$ cat src/rtl/mic_ext_responder_pkg.sv
`default_nettype none
// +----------------------------------------------------------------------------+
// | mic_ext_responder_pkg                                                      |
// | Shared access codes, size codes and FSM encoding for the external responder|
// | Revision: 1.0                                                              |
// +----------------------------------------------------------------------------+
package mic_ext_responder_pkg;

   localparam logic [1:0] ACCESS_READ  = 2'd0;
   localparam logic [1:0] ACCESS_WRITE = 2'd1;
   localparam logic [1:0] ACCESS_CODE  = 2'd2;
   localparam logic [1:0] ACCESS_NONE  = 2'd3;

   localparam logic [3:0] UC_TADDR = 4'h1;

   localparam logic [2:0] F3_B  = 3'b000;
   localparam logic [2:0] F3_H  = 3'b001;
   localparam logic [2:0] F3_W  = 3'b010;
   localparam logic [2:0] F3_BU = 3'b100;
   localparam logic [2:0] F3_HU = 3'b101;

   typedef enum logic [1:0] {
      ST_IDLE   = 2'd0,
      ST_ACCESS = 2'd1,
      ST_HOLD   = 2'd2
   } state_t;

   function automatic logic is_data_access(input logic [1:0] req);
      return (req == ACCESS_READ) || (req == ACCESS_WRITE);
   endfunction

endpackage
`default_nettype wire

$ cat src/rtl/mic_ext_responder_if.sv
`default_nettype none
// +----------------------------------------------------------------------------+
// | mic_ext_responder_if                                                       |
// | Downstream valid/ready memory bus between the responder and the fabric     |
// | Revision: 1.0                                                              |
// +----------------------------------------------------------------------------+
interface mic_ext_responder_if;
   logic        w_ext_valid;
   logic        w_ext_we;
   logic [29:0] w_ext_addr;
   logic [3:0]  w_ext_be;
   logic [31:0] w_ext_wdata;
   logic        w_ext_ready;
   logic [31:0] w_ext_rdata;

   modport master (
      output w_ext_valid, w_ext_we, w_ext_addr, w_ext_be, w_ext_wdata,
      input  w_ext_ready, w_ext_rdata
   );

   modport slave (
      input  w_ext_valid, w_ext_we, w_ext_addr, w_ext_be, w_ext_wdata,
      output w_ext_ready, w_ext_rdata
   );
endinterface
`default_nettype wire

$ cat src/rtl/mic_lane_align.sv
`default_nettype none
// +----------------------------------------------------------------------------+
// | mic_lane_align                                                             |
// | Byte-lane steering for stores and extraction/extension for loads           |
// | Revision: 1.0                                                              |
// +----------------------------------------------------------------------------+
module mic_lane_align
   import mic_ext_responder_pkg::*;
(
   input  logic [1:0]  addr_lo,
   input  logic [2:0]  ctrl,
   input  logic [31:0] wdata,
   input  logic [31:0] rdata,
   output logic [3:0]  be,
   output logic [31:0] wdata_lane,
   output logic [31:0] rdata_ext
);

   logic [7:0]  w_rbyte;
   logic [15:0] w_rhalf;

   // ctrl[2] only selects signedness, so stores decode the size from ctrl[1:0]
   always_comb begin
      be         = 4'b1111;
      wdata_lane = wdata;
      case (ctrl[1:0])
         2'b00: begin
            be         = 4'b0001 << addr_lo;
            wdata_lane = {4{wdata[7:0]}};
         end
         2'b01: begin
            be         = 4'b0011 << {addr_lo[1], 1'b0};
            wdata_lane = {2{wdata[15:0]}};
         end
         default: ;
      endcase
   end

   always_comb begin
      w_rbyte = rdata[7:0];
      case (addr_lo)
         2'd0:    w_rbyte = rdata[7:0];
         2'd1:    w_rbyte = rdata[15:8];
         2'd2:    w_rbyte = rdata[23:16];
         default: w_rbyte = rdata[31:24];
      endcase
      w_rhalf = addr_lo[1] ? rdata[31:16] : rdata[15:0];
   end

   always_comb begin
      rdata_ext = rdata;
      case (ctrl)
         F3_B:    rdata_ext = {{24{w_rbyte[7]}}, w_rbyte};
         F3_H:    rdata_ext = {{16{w_rhalf[15]}}, w_rhalf};
         F3_BU:   rdata_ext = {24'd0, w_rbyte};
         F3_HU:   rdata_ext = {16'd0, w_rhalf};
         F3_W:    rdata_ext = rdata;
         default: rdata_ext = rdata;
      endcase
   end

endmodule
`default_nettype wire

$ cat src/rtl/mic_ext_responder.sv
`default_nettype none
// +----------------------------------------------------------------------------+
// | mic_ext_responder                                                          |
// | Stalls the CPU and forwards non-local loads/stores to the external bus.    |
// | Optional access timeout: define MIC_RESP_TIMEOUT_EN                        |
// | Revision: 1.0                                                              |
// +----------------------------------------------------------------------------+
module mic_ext_responder
   import mic_ext_responder_pkg::*;
#(
   parameter logic [3:0] LOCAL_TADDR    = UC_TADDR,
   parameter int         TIMEOUT_CYCLES = 255
)(
   input  logic                       CLK,
   input  logic                       RST_X,
   input  logic [31:0]                w_mic_addr,
   input  logic [31:0]                w_mic_wdata,
   input  logic                       w_mic_mmuwe,
   input  logic [2:0]                 w_mic_ctrl,
   input  logic [1:0]                 w_mic_req,
   output logic                       w_stall,
   output logic [31:0]                w_data,
   output logic                       w_timeout,
   mic_ext_responder_if.master        ext
);

   state_t      r_state;
   logic        r_valid;
   logic        r_we;
   logic [29:0] r_eaddr;
   logic [3:0]  r_be;
   logic [31:0] r_wdata;
   logic [31:0] r_data;
   logic [1:0]  r_alo;
   logic [2:0]  r_ctrl;

   logic        w_hit;
   logic        w_idle;
   logic        w_abort;
   logic [1:0]  w_align_alo;
   logic [2:0]  w_align_ctrl;
   logic [3:0]  w_be;
   logic [31:0] w_wlane;
   logic [31:0] w_rext;

   assign w_idle = (r_state == ST_IDLE);
   assign w_hit  = is_data_access(w_mic_req) && (w_mic_addr[31:28] != LOCAL_TADDR);

   // The aligner sees the live CPU request in IDLE and the latched one afterwards
   assign w_align_alo  = w_idle ? w_mic_addr[1:0] : r_alo;
   assign w_align_ctrl = w_idle ? w_mic_ctrl      : r_ctrl;

   mic_lane_align u_align (
      .addr_lo    (w_align_alo),
      .ctrl       (w_align_ctrl),
      .wdata      (w_mic_wdata),
      .rdata      (ext.w_ext_rdata),
      .be         (w_be),
      .wdata_lane (w_wlane),
      .rdata_ext  (w_rext)
   );

`ifdef MIC_RESP_TIMEOUT_EN
   localparam int TO_W = ($clog2(TIMEOUT_CYCLES + 1) > 8) ? $clog2(TIMEOUT_CYCLES + 1) : 8;

   logic [TO_W-1:0] r_tcnt;
   logic            r_timeout;

   assign w_abort = (r_state == ST_ACCESS) && !ext.w_ext_ready &&
                    (r_tcnt == TO_W'(TIMEOUT_CYCLES - 1));

   always_ff @(posedge CLK or negedge RST_X) begin
      if (!RST_X) begin
         r_tcnt    <= '0;
         r_timeout <= 1'b0;
      end else begin
         if (r_state != ST_ACCESS)
            r_tcnt <= '0;
         else if (!ext.w_ext_ready)
            r_tcnt <= r_tcnt + 1'b1;
         if (w_abort)
            r_timeout <= 1'b1;
      end
   end

   assign w_timeout = r_timeout;
`else
   assign w_abort   = 1'b0;
   assign w_timeout = 1'b0;
`endif

   always_ff @(posedge CLK or negedge RST_X) begin
      if (!RST_X) begin
         r_state <= ST_IDLE;
         r_valid <= 1'b0;
         r_we    <= 1'b0;
         r_eaddr <= '0;
         r_be    <= '0;
         r_wdata <= '0;
         r_data  <= '0;
         r_alo   <= '0;
         r_ctrl  <= '0;
      end else begin
         case (r_state)
            ST_IDLE: begin
               if (w_hit) begin
                  r_state <= ST_ACCESS;
                  r_valid <= 1'b1;
                  r_we    <= w_mic_mmuwe;
                  r_eaddr <= w_mic_addr[31:2];
                  r_be    <= w_be;
                  r_wdata <= w_wlane;
                  r_alo   <= w_mic_addr[1:0];
                  r_ctrl  <= w_mic_ctrl;
               end
            end
            ST_ACCESS: begin
               if (ext.w_ext_ready) begin
                  r_valid <= 1'b0;
                  if (!r_we)
                     r_data <= w_rext;
                  r_state <= ST_HOLD;
               end else if (w_abort) begin
                  r_valid <= 1'b0;
                  if (!r_we)
                     r_data <= 32'hFFFF_FFFF;
                  r_state <= ST_HOLD;
               end
            end
            // CPU is still in EX with the same request; do not decode it again
            ST_HOLD: r_state <= ST_IDLE;
            default: r_state <= ST_IDLE;
         endcase
      end
   end

   assign w_stall         = (w_idle && w_hit) || (r_state == ST_ACCESS);
   assign w_data          = r_data;
   assign ext.w_ext_valid = r_valid;
   assign ext.w_ext_we    = r_we;
   assign ext.w_ext_addr  = r_eaddr;
   assign ext.w_ext_be    = r_be;
   assign ext.w_ext_wdata = r_wdata;

endmodule
`default_nettype wire
$ cat src/flat_wrapper.sv
// flat-port wrapper written by rule: the top's interface ports become plain ports
module mic_ext_responder_flat import mic_ext_responder_pkg::*;
#(
   parameter logic [3:0] LOCAL_TADDR    = UC_TADDR,
   parameter int         TIMEOUT_CYCLES = 255
)
  (CLK, RST_X, w_mic_addr, w_mic_wdata, w_mic_mmuwe, w_mic_ctrl, w_mic_req, w_stall, w_data, w_timeout, ext_w_ext_valid, ext_w_ext_we, ext_w_ext_addr, ext_w_ext_be, ext_w_ext_wdata, ext_w_ext_ready, ext_w_ext_rdata);
  mic_ext_responder_if ext_i ();
  input  logic CLK;
  input  logic RST_X;
  input  logic [31:0] w_mic_addr;
  input  logic [31:0] w_mic_wdata;
  input  logic w_mic_mmuwe;
  input  logic [2:0] w_mic_ctrl;
  input  logic [1:0] w_mic_req;
  output logic w_stall;
  output logic [31:0] w_data;
  output logic w_timeout;
  output wire logic [$bits(ext_i.w_ext_valid)-1:0] ext_w_ext_valid;
  output wire logic [$bits(ext_i.w_ext_we)-1:0] ext_w_ext_we;
  output wire logic [$bits(ext_i.w_ext_addr)-1:0] ext_w_ext_addr;
  output wire logic [$bits(ext_i.w_ext_be)-1:0] ext_w_ext_be;
  output wire logic [$bits(ext_i.w_ext_wdata)-1:0] ext_w_ext_wdata;
  input wire logic [$bits(ext_i.w_ext_ready)-1:0] ext_w_ext_ready;
  input wire logic [$bits(ext_i.w_ext_rdata)-1:0] ext_w_ext_rdata;
  assign ext_w_ext_valid = ext_i.w_ext_valid;
  assign ext_w_ext_we = ext_i.w_ext_we;
  assign ext_w_ext_addr = ext_i.w_ext_addr;
  assign ext_w_ext_be = ext_i.w_ext_be;
  assign ext_w_ext_wdata = ext_i.w_ext_wdata;
  assign ext_i.w_ext_ready = ext_w_ext_ready;
  assign ext_i.w_ext_rdata = ext_w_ext_rdata;
  mic_ext_responder #(.LOCAL_TADDR(LOCAL_TADDR), .TIMEOUT_CYCLES(TIMEOUT_CYCLES)) u_core (.CLK(CLK), .RST_X(RST_X), .w_mic_addr(w_mic_addr), .w_mic_wdata(w_mic_wdata), .w_mic_mmuwe(w_mic_mmuwe), .w_mic_ctrl(w_mic_ctrl), .w_mic_req(w_mic_req), .w_stall(w_stall), .w_data(w_data), .w_timeout(w_timeout), .ext(ext_i));
endmodule
$ cat config.mk
export PLATFORM = asap7
export DESIGN_NAME = mic_ext_responder_flat
export DESIGN_NICKNAME = d
export VERILOG_FILES = /design/src/rtl/mic_ext_responder_pkg.sv /design/src/rtl/mic_ext_responder_if.sv /design/src/rtl/mic_lane_align.sv /design/src/rtl/mic_ext_responder.sv /design/src/flat_wrapper.sv
export SDC_FILE = /design/constraint.sdc
export NUM_CORES = 1
export LEC_CHECK = 0
export ABC_CLOCK_PERIOD_IN_PS = 470
export BUFFER_PORTS_ARGS = -buffer_cell BUFx2_ASAP7_75t_R
export CORE_UTILIZATION = 57
export CORNER = TC
export DETAILED_ROUTE_END_ITERATION = 8
export PLACE_DENSITY = 0.95
export SETUP_SLACK_MARGIN = 15.0
export SYNTH_ARGS = -nofsm -noshare
export SYNTH_HDL_FRONTEND = slang
export SYNTH_SLANG_ARGS = --single-unit
export TNS_END_PERCENT = 5
$ cat constraint.sdc
# times in ps, capacitances in fF
create_clock -name CLK -period 470 [get_ports CLK]
set_clock_uncertainty 15 [all_clocks]
set_input_delay 23.5 -clock CLK [delete_from_list [all_inputs] [get_ports CLK]]
set_output_delay 23.5 -clock CLK [all_outputs]
set_load 2 [all_outputs]
**Word level (Yosys, flattened, before mapping)**

Index checks and enable logic that the tools add are counted.

- Register bits after elaboration: 107
- Bits in latches: 0
- Memory bits (writable): 0
- ROM bits: 0
- Input bits: 105
- Word-level logic and storage cells: 52
- Memories kept: 0

- $add $sub $neg: 0
- Multipliers: 0
- Div/mod/pow operators: 0
- Magnitude comparators: 0
- Eq/ne operators: 11
- Shifts and indexed selects: 2
- Multiplexer cells: 15
- Bitwise logic cells: 1
- Reduce and logical (&&, ||, !) cells: 14

Operators with widths:

| kind | count |
|---|---|
| one-hot mux 32 bit (4 select lines) | 1 |
| two-way mux 32 bit | 2 |
| one-hot mux 32 bit (2 select lines) | 1 |
| one-hot mux 8 bit (3 select lines) | 1 |
| two-way mux 16 bit | 1 |
| equality test 2 x 1 -> 1 bit, second input constant | 4 |
| logical NOT 2 bit | 4 |
| one-hot mux 4 bit (2 select lines) | 1 |
| equality test 3 bit, second input constant | 2 |
| two-way mux 2 bit | 3 |
| AND reduction 3 bit | 2 |
| != test 4 x 1 -> 1 bit, second input constant | 1 |
| one-hot mux 2 bit (2 select lines) | 1 |
| AND reduction 2 bit | 2 |
| left shift 1 x 2 -> 4 bit, first input constant | 1 |
| left shift 2 x 2 -> 4 bit, first input constant | 1 |
| equality test 3 x 1 -> 1 bit, second input constant | 1 |
| logical NOT 3 bit | 1 |
| two-way mux 3 bit | 1 |
| equality test 2 bit, second input constant | 1 |
| logical AND 1 bit | 2 |
| logical OR 1 bit | 2 |
| two-way mux 1 bit | 2 |
| != test 2 x 1 -> 1 bit, second input constant | 1 |
| other kinds (4) | 4 |

**Depth between registers and ports, before layout**

- Word-level depth: 7
- Gate-level depth with buffers: 8
- Mapped depth without buffers: 5

**Modules after synthesis**

A second synthesis with hierarchy kept.

- Cells, all modules: 682
- Area total of the unflattened synthesis: 90.032 µm²

Modules (own cells, without submodules):

| module | times used | cells an instance | area an instance (µm²) |
|---|---|---|---|
| mic_ext_responder | 1 | 478 | 70.626 |
| mic_lane_align | 1 | 204 | 19.406 |

**Worst setup path after synthesis**

OpenSTA, ideal clock, no wires.

- Kind: reg-to-reg
- Start point: register u_core.r_state[1]
- End point: register u_core.r_data[10], in the netlist u_core.w_data[10]
- Arrival time: 259.7 ps
- Data required time: 426.5 ps
- Path slack: 166.8 ps
- Stages on the path, launching flop included: 9
- Buffers on the path: 3
- Clock period less this slack: 303.2 ps
- Path through: DFFASRHQNx1 BUFx6f AOI21x1 BUFx3 OA21x2 AOI211x1 OA31x2 BUFx6f AOI22x1

- Longest elaborated chain between the ends: 7
- Elaborated cells on any way between the ends: 17

RTL lines:

| item | line | text |
|---|---|---|
| start, declared | mic_ext_responder.sv:27 | `state_t r_state;` |
| start signal, assigned | mic_ext_responder.sv:94 | `r_state <= ST_IDLE;` |
| start signal, assigned | mic_ext_responder.sv:107 | `r_state <= ST_ACCESS;` |
| start signal, assigned | mic_ext_responder.sv:122 | `r_state <= ST_HOLD;` |
| logical NOT 2 bit | mic_ext_responder.sv:46 | `assign w_idle = (r_state == ST_IDLE);` |
| two-way mux 2 bit | mic_ext_responder.sv:50 | `assign w_align_alo = w_idle ? w_mic_addr[1:0] : r_alo;` |
| equality test 2 bit (tied with other cells) | mic_lane_align.sv:41 | `case (addr_lo)` |
| one-hot mux 8 bit (3 select lines) | mic_lane_align.sv:41 |  |
| one-hot mux 32 bit (4 select lines) | mic_lane_align.sv:52 | `case (ctrl)` |
| two-way mux 32 bit | mic_ext_responder.sv:120 | `if (!r_we)` |
| two-way mux 32 bit | mic_ext_responder.sv:118 | `if (ext.w_ext_ready) begin` |
| end signal, assigned | mic_ext_responder.sv:121 | `r_data <= w_rext;` |
| end, declared | mic_ext_responder.sv:33 | `logic [31:0] r_data;` |

Parallel ways exist; a longest one is shown, timed or not. The select of a mux whose other input is x is not followed.
A chain may end at the register's enable or synchronous reset.

**Worst setup path after layout**

- Start point: register u_core.r_state[0]
- End point: output port w_stall

- Longest elaborated chain between the ends: 3
- Elaborated cells on any way between the ends: 4

RTL lines:

| item | line | text |
|---|---|---|
| logical NOT 2 bit | mic_ext_responder.sv:46 |  |
| logical AND 1 bit | mic_ext_responder.sv:137 | `assign w_stall = (w_idle && w_hit) \|\| (r_state == ST_ACCESS);` |
| logical OR 1 bit * | mic_ext_responder.sv:137 |  |
| end, declared | flat_wrapper.sv:16 | `output logic w_stall;` |

Mark *: on every way between the ends. The rest lies on a longest branch, timed or not.

==> results.md <==
- Area delta synth->final: 48.5%
- Tmin final: 445 ps
- Worst Hold Class: primary input to register
- Warnings from Yosys: 1
- XOR/XNOR share of the synthesized area: 0
- Max Cap Viol: 0
- Post-route ant nets: 0
- Root Driver: BUFx4
- Avg Vias per Cell: 7.02
- Worst skew pair latency: 71 ps
- Pwr dens: between 10,000 and 15,000 nW/um2
- IO Pins: 207
- Startpoint types: register
- Compound-Gate Fraction of Synth Area: 0.267
- DP HPWL: 1.49 mm
- CP endpoint: w_stall
- Die Span X: about 14 um
- Routed WL: 2.90 mm
- P_leak: 0.0887 uW
- DRT Pass-1 Iters: 4
- Endpoint class of the critical path: primary output
- Total GRT Usage: 0.159
- Global-route wire length before repair: between 3 and 4 mm
- Drt drc: 0
- Die area: 200 um2
- Post-Syn Area: 83.9 um2
- Netlist cell types: 34
- WHS: 2.26 ps
- Fin. max-slew vios: 0
- Async S/R FF share, synth: 1.00
- Synthesized-area fraction occupied by adder cells: 0
- Iteration-0 DRC Markers: 257
- Most common cell after layout, fill and taps aside: BUFx2
- Reg-to-reg setup timing slack: 53 ps
- Maximum operating frequency: 2250 MHz
- DR vias: 8,749
- Worst Setup SP: u_core.r_state[0]
- Maximum vdd drop: 3.70 mV
- Final core occ: 0.867
- Commonest cells after routing, fill and taps aside: 460 x BUFx2, 125 x INVx1, 107 x DFFASRHQNx1, 107 x TIEHIx1, 63 x AO21x1
- Starting Density: 0.584
- CP Class: register to primary output
- Reg2reg start: u_core.r_state[0]
- Status: completed
- CTS Sinks: between 100 and 150
- Core Footprint: 144 um2
- Fill cells: between 400 and 500
- Antenna diodes: 0
- Largest family of logic cells by synthesized area: compound AO/OA/AOI/OAI gates
- Slew @ Worst Pin: 181 ps
- Total gr overflow: 0
- Unrepaired setup endpoints after global routing: false
- Port Buffers: 204
- Crit-path cells: NAND2x2 -> NOR3x1 -> BUFx6f -> AO21x1 -> BUFx2
- Req. time, crit path: 432 ps
- TritonCTS clock tree: done
- H-tree Lvls: 3
- R2R Path End: u_core.ext.w_ext_wdata[20]
- Crit share post-route: 0.947
- Final hold viol count: 0
- Register area share after synthesis: 0.483
- Share of layout cells above drive strength 1: 0.520
- Total CTS buffers: 9
- Gate Count Post-Synth: 600
- Reg2Reg Depth: 7
- Worst-case clock buffer depth: 2
- Syn Area/Cell: 0.140 um2
- # setup viols final: 0
- Register bit count reported by yosys: 107
- CP max stage delay: around 110 ps
- Placer Congestion: 0.587
- Critical Path AT: 407 ps
- Largest net degree at the start of global routing: 66
- CP max stage cell: DFFASRHQNx1
- Wire per inst: 2.32 um
- FP Rows: 44
- Reg clk slew, reported paths: slightly below 40 ps
- Simple-Gate Fraction of Synth Area: 0.141
- Die Ht: 14.1 um
- Synth Flop Type: DFFASRHQNx1
- Setup TNS: 0 ps
- Worst slew margin: 0.435
- Nets: 1,259
- CP max FO: 29
- Number of global-route vias before repair: 7,823
-- power by group --
group | internal [uW] | total (uW) | switching, uW
clock | 46.0 | 154 | 108
sequential | 442 | 527 | 84.7
combinational | 372 | 791 | 420
-- synthesized netlist by cell type, types with 2 or more instances --
master,n,area (um2)
AND2x2,47,4.11
AND3x1,12,1.05
AND4x1,3,0.306
AO21x1,63,5.51
AO21x2,7,0.714
AO221x1,8,1.17
AO22x1,14,1.84
AOI21x1,11,1.28
AOI221x1,2,0.408
AOI22x1,33,4.81
BUFx2,18,1.31
BUFx3,13,1.14
BUFx6f,5,0.729
DFFASRHQNx1,107,40.6
INVx1,125,5.47
NAND2x1,47,4.11
NOR2x1,4,0.350
OA211x2,11,1.28
OA21x2,39,3.98
OA31x2,2,0.437
OAI21x1,5,0.583
OR2x2,2,0.175
OR3x1,11,0.962
-- cells by family after synthesis --
kind of cell           count (synthesis)
AO/OA/AOI/OAI                        197
buffers and inverters                163
flip-flops                           107
other                                  2
AND/OR/NAND/NOR                      131
-- critical path, delay by kind of cell, from the launching register on --
kind	cells	cell delay [ps]
simple gates	2	120
flops	1	108
compound gates	1	30
buf+inv	2	70
-- final cells by class --
class / count / area [um2] / area share
Inverter: 125 / 5.47 / 0.0439
Tie cell: 108 / 4.72 / 0.0379
Sequential cell: 107 / 40.6 / 0.326
Multi-Input combinational cell: 328 / 34.2 / 0.275
Clock buffer: 9 / 0.919 / 0.00737
Clock inverter: 7 / 0.991 / 0.00796
Tap cell: 88 / 2.57 / 0.0206
Timing Repair Buffer: 475 / 35.1 / 0.282
-- worst min path at each step --
stage / from / end / slack [ps] / cells past startpoint
global placement: w_mic_ctrl[1] / u_core.r_ctrl[1] / 35 / 2
detailed placement: w_mic_ctrl[1] / u_core.r_ctrl[1] / 35 / 2
finish: w_mic_addr[21] / u_core.ext.w_ext_addr[19] / 2 / 5
floorplan: RST_X / u_core.ext.w_ext_addr[0] / -13 / 0
CTS: w_mic_wdata[6] / u_core.ext.w_ext_wdata[6] / -26 / 3
global route: w_mic_addr[21] / u_core.ext.w_ext_addr[19] / 0.2 / 5
-- per-layer routing --
metal,vias to the layer above,global-route usage,wire [um]
M7,-,0,3
M6,2,0,1
M5,10,0.0830,255
M4,245,0.0514,430
M3,1137,0.348,1520
M2,4405,0.296,681
M1,2950,-,-
-- repair_timing --
item / 4_1_cts / 5_1_grt
hold buffers: 201 / 57
setup buffers: 0 / 3
endpoints found under the setup margin: 0 / 1
hold endpoints to repair: 168 / 36
-- state kept, by name (all words and copies together) (netlist names) --
register and cells:
u_core.ext.w_ext_wdata 32, u_core.w_data 32, u_core.ext.w_ext_addr 30, u_core.ext.w_ext_be 4, u_core.r_ctrl 3, u_core.r_alo 2
u_core.r_state 2, u_core.ext.w_ext_valid 1, u_core.ext.w_ext_we 1
-- per-stage QoR --
step	cells	total power, uW	setup slack [ps]	instance area, um2
after floorplan	706	1020	167	88.6
after global placement	970	1190	99.4	104
after detailed placement	970	1200	91.2	104
after CTS	1187	1410	36.3	120
after global routing	1247	1510	19.3	125
final	1247	1470	24.8	125
No activity file was read; power rests on OpenSTA's default activity.
